[src/rtl/reset_sequencer.sv]
// Power-on / external / software reset sequencer: holds all channels in reset, then
// releases them one at a time with a fixed stagger and reports the last reset cause.
module reset_sequencer #(
    parameter int NCH         = 2,
    parameter int HOLD_CYC    = 255,
    parameter int STAGGER_CYC = 16,
    parameter int DEBOUNCE    = 4
) (
    input  logic           clk,
    input  logic           reset_n,
    input  logic           ext_rst_req,
    input  logic           sw_rst,
    output logic [NCH-1:0] rst_out,
    output logic           ready,
    output logic [1:0]     cause
);

    localparam int HW  = $clog2(HOLD_CYC + 1);
    localparam int STW = $clog2(STAGGER_CYC + 1);
    localparam int DW  = $clog2(DEBOUNCE + 1);

    localparam logic [HW-1:0]  HOLD_LAST = HW'(HOLD_CYC - 1);
    localparam logic [STW-1:0] STAG_LAST = STW'(STAGGER_CYC - 1);
    localparam logic [DW-1:0]  DEB_MAX   = DW'(DEBOUNCE);

    localparam logic [1:0] CAUSE_POR = 2'b00;
    localparam logic [1:0] CAUSE_EXT = 2'b01;
    localparam logic [1:0] CAUSE_SW  = 2'b10;

    typedef enum logic [1:0] {HOLD, RELEASE, RUN} state_t;

    logic [1:0]     por_sync_q;
    logic [1:0]     ext_sync_q;
    logic [DW-1:0]  deb_q, deb_d;
    logic           ext_valid;

    state_t         state_q, state_d;
    logic [HW-1:0]  hold_q, hold_d;
    logic [STW-1:0] stag_q, stag_d;
    logic [NCH-1:0] rst_q, rst_d;
    logic           ready_q, ready_d;
    logic [1:0]     cause_q, cause_d;
    logic [NCH-1:0] rst_shifted;

    // Synchronizers and debounce run from reset_n alone so the request path is live
    // as soon as the master reset deasserts.
    always_ff @(posedge clk or negedge reset_n) begin
        if (!reset_n) begin
            por_sync_q <= 2'b00;
            ext_sync_q <= 2'b00;
            deb_q      <= '0;
        end else begin
            por_sync_q <= {por_sync_q[0], 1'b1};
            ext_sync_q <= {ext_sync_q[0], ext_rst_req};
            deb_q      <= deb_d;
        end
    end

    always_comb begin
        deb_d = deb_q;
        if (!ext_sync_q[1]) begin
            deb_d = '0;
        end else if (deb_q != DEB_MAX) begin
            deb_d = deb_q + 1'b1;
        end
    end

    assign ext_valid = (deb_q == DEB_MAX);

    // Channels release LSB first, so each release step is a left shift of the mask.
    assign rst_shifted = rst_q << 1;

    always_ff @(posedge clk or negedge reset_n) begin
        if (!reset_n) begin
            state_q <= HOLD;
            hold_q  <= '0;
            stag_q  <= '0;
            rst_q   <= '1;
            ready_q <= 1'b0;
            cause_q <= CAUSE_POR;
        end else if (!por_sync_q[1]) begin
            state_q <= HOLD;
            hold_q  <= '0;
            stag_q  <= '0;
            rst_q   <= '1;
            ready_q <= 1'b0;
            cause_q <= CAUSE_POR;
        end else begin
            state_q <= state_d;
            hold_q  <= hold_d;
            stag_q  <= stag_d;
            rst_q   <= rst_d;
            ready_q <= ready_d;
            cause_q <= cause_d;
        end
    end

    always_comb begin
        state_d = state_q;
        hold_d  = hold_q;
        stag_d  = stag_q;
        rst_d   = rst_q;
        ready_d = ready_q;
        cause_d = cause_q;

        // A restart keeps the hold counter pinned at 0 while the request stays valid.
        if (ext_valid || (state_q == RUN && sw_rst)) begin
            state_d = HOLD;
            hold_d  = '0;
            stag_d  = '0;
            rst_d   = '1;
            ready_d = 1'b0;
            cause_d = ext_valid ? CAUSE_EXT : CAUSE_SW;
        end else begin
            case (state_q)
                HOLD: begin
                    if (hold_q == HOLD_LAST) begin
                        rst_d  = rst_shifted;
                        hold_d = '0;
                        stag_d = '0;
                        if (rst_shifted == '0) begin
                            state_d = RUN;
                            ready_d = 1'b1;
                        end else begin
                            state_d = RELEASE;
                        end
                    end else begin
                        hold_d = hold_q + 1'b1;
                    end
                end
                RELEASE: begin
                    if (stag_q == STAG_LAST) begin
                        rst_d  = rst_shifted;
                        stag_d = '0;
                        if (rst_shifted == '0) begin
                            state_d = RUN;
                            ready_d = 1'b1;
                        end
                    end else begin
                        stag_d = stag_q + 1'b1;
                    end
                end
                RUN: begin
                    state_d = RUN;
                end
                default: begin
                    state_d = HOLD;
                end
            endcase
        end
    end

    assign rst_out = rst_q;
    assign ready   = ready_q;
    assign cause   = cause_q;

endmodule

[config.mk]
export PLATFORM = asap7
export DESIGN_NAME = reset_sequencer
export DESIGN_NICKNAME = d
export VERILOG_FILES = /design/src/rtl/reset_sequencer.sv
export SDC_FILE = /design/constraint.sdc
export NUM_CORES = 1
export LEC_CHECK = 0
export CAP_MARGIN = 20
export CORE_ASPECT_RATIO = 1.25
export CORE_MARGIN = 1.2
export CORE_UTILIZATION = 47
export CORNER = BC
export DETAILED_ROUTE_END_ITERATION = 7
export DONT_BUFFER_PORTS = 1
export PLACE_DENSITY = 0.64
export SLEW_MARGIN = 10
export SYNTH_ARGS = -nofsm -noshare
export SYNTH_HDL_FRONTEND = slang
export SYNTH_SLANG_ARGS = --single-unit
export TNS_END_PERCENT = 10
[constraint.sdc]
# times in ps, capacitances in fF
create_clock -name clk -period 200 [get_ports clk]
set_clock_uncertainty 20 [all_clocks]
set_input_delay 30 -clock clk [delete_from_list [all_inputs] [get_ports clk]]
set_output_delay 30 -clock clk [all_outputs]
set_load 2 [all_outputs]
Yosys cells after proc, flatten, opt, wreduce, memory -nomap -nowiden
Cells that the tools add are included.
Operators by class
  add/subtract/negate cells: 3
  $mul: 0
  div/mod/pow operators: 0
  magnitude comparators: 0
  eq/ne operators: 13
  shift-type cells: 0
  multiplexer cells: 32
  bitwise operators: 0
  reductions and logical operators: 7
Operator list (number)
  2-to-1 mux 8 bit: 4
  2-to-1 mux 2 bit: 13
  2-to-1 mux 5 bit: 4
  inequality test 4 bit (second input constant): 3
  case mux 5 bit (2 select lines): 1
  adder 8 x 1 -> 8 bit (second input constant): 1
  equality test 8 bit (second input constant): 1
  2-to-1 mux 3 bit: 2
  case mux 2 bit (3 select lines): 1
  AND reduction 3 bit: 2
  adder 5 x 1 -> 5 bit (second input constant): 1
  equality test 5 x 4 -> 1 bit (second input constant): 1
  2-to-1 mux 1 bit: 5
  zero test 2 bit: 2
  inequality test 2 x 1 -> 1 bit (second input constant): 2
  inequality test 4 x 1 -> 1 bit (second input constant): 1
  case mux 2 bit (2 select lines): 1
  adder 3 x 1 -> 3 bit (second input constant): 1
  equality test 3 bit (second input constant): 1
  inequality test 3 x 1 -> 1 bit (second input constant): 1
  inequality test 3 bit (second input constant): 1
  equality test 2 x 1 -> 1 bit (second input constant): 1
  equality test 2 bit (second input constant): 1
  case mux 1 bit (2 select lines): 1
  3 further kinds: 3
Word-level totals
  flip-flop bits (word level): 27
  bits in latches: 0
  bits in writable memories: 0
  ROM bits: 0
  input port bits: 4
  output and inout port bits: 5
  word-level logic and storage cells: 64
  memories kept: 0

Longest topological paths before layout
Gate-level depths: netlist of run 1.
  depth in word-level cells: 6
  depth in mapped cells: 6
  depth with buffers taken out: 5

Least setup slack after synthesis of run 1
Ideal clock, no wire load.
  kind: register to register
  from: register hold_q[1]
  to: register hold_q[0]
  setup time: 5.3 ps
  arrival: 186.1 ps
  data required time: 174.7 ps
  slack: -11.4 ps
  cell stages (with the launch flop): 7
  path buffers: 1
  period minus slack after synthesis: 211.4 ps
  cells stage by stage: DFFASRHQNx1 OR4x1 OR5x1 AND3x2 BUFx6f AND2x2 AO21x2
Between the ends
  cells in the longest elaborated chain, start to end: 5
RTL lines
  from (decl): line 38  | logic [HW-1:0] hold_q, hold_d;
  from (signal assigned): line 90  | hold_q <= hold_d;
  equality test 8 bit: line 117  | if (hold_q == HOLD_LAST) begin
  2-to-1 mux 8 bit: line 117
  2-to-1 mux 8 bit: line 115  | case (state_q)
  2-to-1 mux 8 bit: line 107  | if (ext_valid || (state_q == RUN && sw_rst)) begin
  2-to-1 mux 8 bit: line 81  | end else if (!por_sync_q[1]) begin
No other way between the ends. The select of a mux whose other input is x is not followed.
A chain may end at the register's enable or synchronous reset.

Final worst setup path of run 1
  from: register hold_q[2]
  to: register hold_q[6]
Between the ends
  cells in the longest elaborated chain, start to end: 5
RTL lines (line)
  adder 8 x 1 -> 8 bit or equality test 8 bit (tied branches): 128, 117
  2-to-1 mux 8 bit (*): 117
  2-to-1 mux 8 bit (*): 115
  2-to-1 mux 8 bit (*): 107
  2-to-1 mux 8 bit (*): 81
Every way passes the cells marked *; elsewhere a longest branch is shown, timed or not. The select of a mux whose other input is x is not followed.

==> flow_summary.toml, run 1 <==
[min_path]
min_path_type = "in2reg"
hold_start = "ext_rst_req"

[synthesis]
yosysSeqAreaShare_pct = 49.4
synth_area_um2 = 20.7
yosysUniqueCellTypes = 31
yosys_warnings = 1
synth_top_area_cell = "DFFASRHQNx1"
syn_area_per_cell_um2 = 0.147
syn_inst = 141
ys_ff_latch = 27
synthTopCellsByArea = "DFFASRHQNx1 49%, INVx1 4.9%, AO21x1 4.2%, OA21x2 3.5%, AND3x1 3.4%"
yosysTopAreaCellShare_pct = 49.4

[floorplan]
ios = 9
num_rows = 26
dieHeight_um = 9.82
die_x_um = 8.34
core_area_um2 = 41.3
dieArea_um2 = 81.9
initial_utilization_pct = 50.1

[cells_and_area]
fin_cells = 252
final_common_cell = "TIEHIx1"
mostFrequentLayoutCells = "28 x TIEHIx1, 27 x DFFASRHQNx1, 21 x INVx1"
drive_gt1_share_pct = 35.5
synthToLayoutAreaGrowth_pct = 27.1
final_core_utilization_pct = 63.7
antenna_cells = 0
fin_nets = 205

[drt]
drcViolationCount = 0
vias_per_cell = 5.77
ant_nets = 0
dr.pass1.iters = 2
routed_wl_um = 367
detail_route.iter0.violations = 17
wire_per_inst_um = 1.46
num_vias = 1454

[grt]
grt_pass1_wl_um = 636
grt.busiest_layer = "M3"
use_m4_pct = 1.17
gr-total-overflow = 0
grt_max_degree = 26
grt_pass1_vias = 1406
use_m2_pct = 12.2
track_usage_pct = 5.93
use_m3_pct = 13.9

[timing]
setup_viol = 14
rsz0062_at_grt = "true"
worst_pin_slew_ps = 83.3
finalHoldViolations = 0
fin_crit_sh_pct = 105
setup_tns_ps = -61.8
max_freq_mhz = 4770
final_max_slew_viol_count = 0
fin_crit_ps = 210
fin_ws_ps = -9.52
slew-limit-headroom_pct = 74.0

[worst_setup_path]
cp_cell_sequence = "OR4x1, OR5x1, AND3x4, AND5x1, AO21x2"
r2r-start = "hold_q[2]"
critPathSlowestCell = "DFFASRHQNx1"
cp_max_fo = 11
startpoint = "hold_q[2]"
critPathBufInv = 0
end_kind = "flop"
arrival_ps = 226
critPathMaxStageDelay_ps = 53
worstSetupStartpointType = "flop"
crit_family = "simple AND/OR/NAND/NOR gates"
worstSetupPathType = "reg2reg"
required_ps = 217

[run_status]
status = "finished, violations left"
violations = "setup timing"

[place]
placedCellCount = 233
port_buffers = 0
finalWeightedCongestion = 0.499
dp_hpwl_um = 270

[cts]
clockRootBuffer = "BUFx2"
clock_latency_ps = 38
clkSlewWorstSetupHoldPaths_ps = 34
cts_tree = "done"
cts_sinks = 27
numCtsBuffers = 3
cts_buffer_depth = 2
htree_levels = 1

[power]
leakage_uw = 0.0132
vdd_drop_max_uv = 9850
power_density_mw_per_mm2 = 25000

[flow_run]
drv_cap = 0
[kinds of logic (layout without fill, tap and decap cells)]
| logic type | Yosys count | count (layout) | synth area share, % |
|---|---|---|---|
| buffers and inverters | 26 | 58 | 6.27 |
| other | 1 | 28 | 0.211 |
| and+or+nand+nor | 47 | 47 | 21.1 |
| DFF | 27 | 27 | 49.4 |
| AOI/OAI and AO/OA | 38 | 38 | 21.4 |
| xor gates and xnor gates | 2 | 2 | 1.55 |
[routing by layer]
| layer | wire (µm) | up-vias |
|---|---|---|
| M6 | 0 | 0 |
| M2 | 129 | 837 |
| M4 | 17 | 6 |
| M7 | 0 | - |
| M1 | - | 570 |
| M3 | 215 | 41 |
| M5 | 4 | 0 |
[cell type report]
class | count | area (µm²)
Fill cell | 223 | 15.0
Sequential cell | 27 | 10.2
Clock buffer | 4 | 0.452
Timing Repair Buffer | 31 | 2.61
Tap cell | 52 | 1.52
Tie cell | 28 | 1.22
Inverter | 23 | 1.04
Multi-Input combinational cell | 87 | 9.24
[flip-flops by register name, summed over array words and instances, names as in the netlist]
register,count
hold_q,8
stag_q,5
deb_q,3
cause,2
ext_sync_q,2
por_sync_q,2
rst_out,2
state_q,2
ready,1
[worst reg2reg max path, stage delays in order (launching register included)]
cell and delay, ps:
DFFASRHQNx1 53, OR4x1 30, OR5x1 38, AND3x4 29
AND5x1 23, AO21x2 17
[what timing repair did]
action | in CTS | in global routing
hold buffers | 11 | 0
pin swaps | 3 | 2
resized for setup | 1 | 2
setup endpoints to repair | 16 | 16
setup buffers | 4 | 0
endpoints found under the hold margin | 29 | 0
[synth_stat cells (all sizes together)]
cell type	n
DFFASRHQN	27
INV	23
AO21	14
AND3	9
OR2	8
OA21	7
AND2	6
NOR2	6
OR3	6
OAI21	5
NAND2	4
AO32	3
BUF	3
AND4	2
AND5	2
AOI211	2
OA211	2
OA31	2
OR4	2
AO22	1
AO31	1
AOI21	1
NAND3	1
OR5	1
TIEHI	1
XNOR2	1
XOR2	1
[final timing paths]
check / slack [ps] / endpoint / cells after the start
hold / removal: 3 / ext_sync_q[0] / 4
setup reg to reg: -10 / hold_q[6] / 5
min in group asynchronous: 8 / rst_out[1] / 5
max in group asynchronous: 111 / state_q[1] / 5
setup / recovery: -10 / hold_q[6] / 5
hold reg to reg: 12 / por_sync_q[1] / 1
[per-stage QoR]
stage / setup WS (ps) / hold slack, ps / power (µW) / instance area [µm²]
final: -9.52 / 2.95 / 658 / 26.3
after global routing: -11.0 / 1.53 / 683 / 26.3
after CTS: -5.35 / 2.75 / 655 / 26.2
after global placement: -8.69 / -10.8 / 510 / 24.5
after detailed placement: -12.1 / -10.0 / 514 / 24.5
after floorplan: -4.23 / -15.8 / 472 / 21.9
[where the power goes]
| group | internal, µW | switching [µW] |
|---|---|---|
| Sequential | 196 | 40.3 |
| Combinational | 158 | 148 |
| Clock | 54.8 | 60.7 |
| Total | 409 | 249 |
Power figures use the tool's default switching activity.
==> inputs of run 2 (changes only) <==
--- a/config.mk
+++ b/config.mk
@@ -6,13 +6,15 @@
 export NUM_CORES = 1
 export LEC_CHECK = 0
 export CAP_MARGIN = 20
+export CELL_PAD_IN_SITES_DETAIL_PLACEMENT = 0
+export CELL_PAD_IN_SITES_GLOBAL_PLACEMENT = 1
 export CORE_ASPECT_RATIO = 1.25
 export CORE_MARGIN = 1.2
-export CORE_UTILIZATION = 47
+export CORE_UTILIZATION = 46
 export CORNER = BC
 export DETAILED_ROUTE_END_ITERATION = 7
 export DONT_BUFFER_PORTS = 1
-export PLACE_DENSITY = 0.64
+export PLACE_DENSITY = 0.74
 export SLEW_MARGIN = 10
 export SYNTH_ARGS = -nofsm -noshare
 export SYNTH_HDL_FRONTEND = slang
==> flow_summary.toml, run 2 (same netlist as run 1, synthesis figures left out) <==
[drt]
ant_nets = 0
detail_route.iter0.violations = 36
wire_per_inst_um = 1.37
num_vias = 1443
vias_per_cell = 5.55
routed_wl_um = 357
dr.pass1.iters = 2
drcViolationCount = 0

[timing]
max_freq_mhz = 4910
finalHoldViolations = 0
fin_crit_ps = 204
setup_viol = 5
worst_pin_slew_ps = 80.2
slew-limit-headroom_pct = 75.0
fin_crit_sh_pct = 102
final_max_slew_viol_count = 0
fin_ws_ps = -3.69
rsz0062_at_grt = "true"

[place]
dp_hpwl_um = 273
placedCellCount = 240
port_buffers = 0
place_area_um2 = 25.0
finalWeightedCongestion = 0.494

[power]
clkPwrFrac_pct = 14.0
seqPwrFrac_pct = 36.3
p_int_uw = 383
combinationalPowerShare_pct = 49.7
power_density_mw_per_mm2 = 23900
vdd_drop_max_uv = 4940
leakage_uw = 0.0135
switchingPower_uw = 253
swShare_pct = 39.7

[cts]
clockRootBuffer = "BUFx2"
clock_latency_ps = 40
htree_levels = 1
numCtsBuffers = 3
cts_tree = "done"
cts_resized = 0
cts_sinks = 27
clkSlewWorstSetupHoldPaths_ps = 34
cts_buffer_depth = 2

[worst_setup_path]
worstSetupPathType = "reg2reg"
rrSetupSlack_ps = -4
arrival_ps = 209
critPathBufInv = 0
end_kind = "flop"
cp_cell_sequence = "OR4x1, OR5x1, AO31x2, NAND2x1, AND3x1"
critPathCapture = "ready"
crit_family = "simple AND/OR/NAND/NOR gates"
critPathSlowestCell = "DFFASRHQNx1"
reg2reg_to = "ready"
cp_num_cells = 5
reg2reg_depth = 5
r2r-start = "hold_q[1]"
critPathMaxStageDelay_ps = 53
cp_max_fo = 8
required_ps = 205
startpoint = "hold_q[1]"
worstSetupStartpointType = "flop"

[cells_and_area]
synthToLayoutAreaGrowth_pct = 28.3
top_regs = "hold_q (8), stag_q (5), deb_q (3)"
drive_gt1_share_pct = 36.9
fin_nets = 211
largest_register_ffs = 8
regMostFlops = "hold_q"
fin_cells = 260
antenna_cells = 0
final_common_cell = "TIEHIx1"
n_fill_cell = 235
mostFrequentLayoutCells = "28 x TIEHIx1, 27 x DFFASRHQNx1, 25 x BUFx3"
design_area_um2 = 26.6

[floorplan]
ios = 9
initial_utilization_pct = 47.8
dieArea_um2 = 83.2
core_area_um2 = 43.3
dieHeight_um = 9.90
die_x_um = 8.40
num_rows = 27

[run_status]
violations = "setup timing"
status = "finished, violations left"

[grt]
track_usage_pct = 5.69
gr-total-overflow = 0
grt_max_degree = 26
grt_pass1_vias = 1404
grt_pass1_wl_um = 611

[min_path]
min_path_type = "in2async"

[flow_run]
drv_cap = 0
[run 2: cell types whose count changed in the layout (fill, tap and decap cells not counted), sizes merged]
cell / before / now
BUF: 35 / 40
INV: 23 / 24
[run 2: worst min-delay path by stage]
stage / slack, ps / end / depth (start not counted)
finish: 7 / rst_out[1] / 5
CTS: 0.9 / ext_sync_q[0] / 4
detailed placement: -9 / rst_out[0] / 0
global route: 7 / rst_out[0] / 5
global placement: -10 / rst_out[0] / 0
floorplan: -16 / rst_out[0] / 0
[run 2: cell type report]
cell class,count,area (µm²),area share (%)
clock inverter,1,0.0875,0.329
inverter,23,1.04,3.90
clock buffer,3,0.219,0.823
sequential,27,10.2,38.5
timing repair buffer,37,3.06,11.5
tap,54,1.57,5.93
multi-input combinational,87,9.13,34.4
tie,28,1.22,4.61
[run 2: power by group through the flow]
stage / clock network (µW) / logic [µW] / registers [µW]
floorplan: 0 / 236 / 236
global placement: 0 / 281 / 243
detailed placement: 0 / 284 / 243
CTS: 91.3 / 313 / 231
global route: 96.9 / 333 / 234
finish: 89.0 / 316 / 231
[run 2: worst min-delay path, stage by stage]
cell and delay (ps):
BUFx2 10, BUFx2 12, BUFx2 11, BUFx2 12, BUFx2 14
[run 2: routing by layer]
| layer | vias to the layer above | track usage, % | share of wire [%] | wire length (µm) |
|---|---|---|---|---|
| M6 | 0 | 0 | 0 | 0 |
| M3 | 40 | 13.3 | 57 | 204 |
| M1 | 582 | - | - | - |
| M4 | 7 | 1.32 | 5.0 | 18 |
| M7 | - | 0 | 0 | 0 |
| M2 | 814 | 11.2 | 36 | 127 |
| M5 | 0 | 1.32 | 2.0 | 7 |
[run 2: per-stage QoR]
stage	worst slack [ps]	util (%)	hold slack, ps	setup TNS, ps	power [µW]
floorplan	-4.23	-	-15.8	-29.7	472
global placement	-4.22	57.8	-9.77	-15.9	524
detailed placement	-7.00	57.8	-8.60	-40.6	527
CTS	-3.87	61.0	0.934	-9.63	635
global route	-7.50	61.3	6.50	-73.4	663
finish	-3.69	61.3	6.78	-7.47	636
[run 2: repair_timing]
action | in CTS | in global routing
endpoints found under the setup margin | 15 | 16
endpoints found under the hold margin | 30 | 1
cloned | 0 | 0
pin swaps | 6 | 4
hold buffers | 11 | 1
setup buffers | 3 | 1
==> inputs of run 3 (changes only) <==
--- a/config.mk
+++ b/config.mk
@@ -15,6 +15,7 @@
 export DETAILED_ROUTE_END_ITERATION = 7
 export DONT_BUFFER_PORTS = 1
 export PLACE_DENSITY = 0.74
+export REMOVE_ABC_BUFFERS = 1
 export SLEW_MARGIN = 10
 export SYNTH_ARGS = -nofsm -noshare
 export SYNTH_HDL_FRONTEND = slang
==> flow_summary.toml, run 3 (same netlist as run 1, synthesis figures left out) <==
[run_status]
status = "finished, violations left"
violations = "setup timing"

[worst_setup_path]
worstSetupStartpointType = "flop"
reg2reg_to = "hold_q[7]"
worstSetupPathType = "reg2reg"
arrival_ps = 209
cp_max_fo = 2
reg2reg_depth = 6
required_ps = 204
r2r-start = "hold_q[2]"
rrSetupSlack_ps = -4
startpoint = "hold_q[2]"
end_kind = "flop"

[drt]
routed_wl_um = 368
dr.pass1.iters = 2
wl_m3_um = 216
num_vias = 1470
dr_wl_m4_um = 18
vias_per_cell = 5.74
detail_route.iter0.violations = 17
ant_nets = 0
wl_m2_um = 124
wire_per_inst_um = 1.44
drcViolationCount = 0

[timing]
setup_viol = 2
rsz0062_at_grt = "true"
slew-limit-headroom_pct = 74.9
final_max_slew_viol_count = 0
fin_crit_sh_pct = 102
fin_crit_ps = 204
finalHoldViolations = 0
fin_ws_ps = -4.45
setup_tns_ps = -5.77
worst_pin_slew_ps = 80.3
max_freq_mhz = 4890

[place]
port_buffers = 0
finalWeightedCongestion = 0.485
dp_hpwl_um = 276
dp_slack_ps = -18.9
place_area_um2 = 24.7
placedCellCount = 237

[min_path]
hold_start = "ext_rst_req"
holdPathStages = 4
hold_path_end = "ext_sync_q[0]"
min_path_type = "in2reg"

[floorplan]
dieArea_um2 = 83.2
num_rows = 27
initial_utilization_pct = 47.8
die_x_um = 8.40
core_area_um2 = 43.3
dieHeight_um = 9.90
ios = 9

[grt]
grt_pass1_vias = 1451
grt_max_degree = 26
track_usage_pct = 5.71
grt_pass1_wl_um = 611
gr-total-overflow = 0

[cts]
clkSlewWorstSetupHoldPaths_ps = 35
htree_levels = 1
cts_buffer_depth = 2
clock_latency_ps = 39
cts_tree = "done"
cts_sinks = 27
clockRootBuffer = "BUFx2"
numCtsBuffers = 3

[cells_and_area]
top_regs = "hold_q (8), stag_q (5), deb_q (3)"
synthToLayoutAreaGrowth_pct = 28.2
largest_register_ffs = 8
mostFrequentLayoutCells = "28 x TIEHIx1, 27 x DFFASRHQNx1, 20 x INVx1, 20 x BUFx3, 15 x BUFx2"
regMostFlops = "hold_q"
fin_nets = 207
final_common_cell = "TIEHIx1"
n_fill_cell = 242
design_area_um2 = 26.6
drive_gt1_share_pct = 36.6
fin_cells = 256
antenna_cells = 0

[power]
power_density_mw_per_mm2 = 25000
leakage_uw = 0.0133
vdd_drop_max_uv = 5370

[flow_run]
drv_cap = 0
## run 3: changes by cell type in the layout (fill, tap and decap cells not counted)
cell    delta
BUFx6f     +1
BUFx12     +1
INVx1      -1
AND3x4     +1
BUFx3      -5
INVx4      -1
INVx2      +1
AND3x1     -1
## run 3: repair_timing
| item | in CTS | in global routing |
|---|---|---|
| gates resized for setup | 3 | 3 |
| pin swaps | 5 | 5 |
| hold buffers | 12 | 0 |
| hold endpoints to repair | 30 | 0 |
| endpoints found under the setup margin | 17 | 13 |
| setup buffers | 3 | 0 |
## run 3: layer usage
layer | part of all wire [%] | vias up | track usage, %
M2 | 34 | 827 | 10.6
M4 | 4.9 | 8 | 1.32
M5 | 2.2 | 0 | 1.32
M1 | - | 574 | -
M6 | 0 | 0 | 0
M3 | 59 | 61 | 13.9
M7 | 0 | - | 0
## run 3: area by class of cell
type                    count  area (µm²)  share of cell area [%]
flip-flops and latches     27        10.2                    38.6
repair buffers             33        2.77                    10.4
multi-input cells          87        9.24                    34.8
well taps                  54        1.57                    5.93
tie cells                  28        1.22                    4.61
clock buffers               4       0.452                    1.70
inverters                  23        1.05                    3.95
## run 3: critical path, cell delays in order, from the launching register on
cell and delay [ps]:
DFFASRHQNx1 50, BUFx3 18, OR4x1 26, OR3x1 23, OR2x2 18, XNOR2x2 19
AO32x1 17
## run 3: worst max path at each step
stage | cells after the start | endpoint
finish | 6 | hold_q[7]
global route | 6 | hold_q[7]
CTS | 6 | hold_q[7]
detailed placement | 5 | hold_q[6]
global placement | 5 | hold_q[6]
floorplan | 5 | hold_q[6]
## run 3: report_power, final
group | internal (µW) | leakage (µW) | switching (µW)
registers | 196 | 0.00290 | 39.3
clock network | 54.8 | 0.000359 | 62.4
logic | 163 | 0.0100 | 149
## run 3: through the flow
stage | total power (µW) | utilization (%) | hold slack [ps]
4_1_cts | 666 | 61.1 | 2.37
6_report | 664 | 61.3 | 2.99
5_1_grt | 688 | 61.3 | 2.19
3_5_place_dp | 523 | 57.1 | -7.63
2_1_floorplan | 458 | - | -15.8
3_3_place_gp | 519 | 57.1 | -6.35
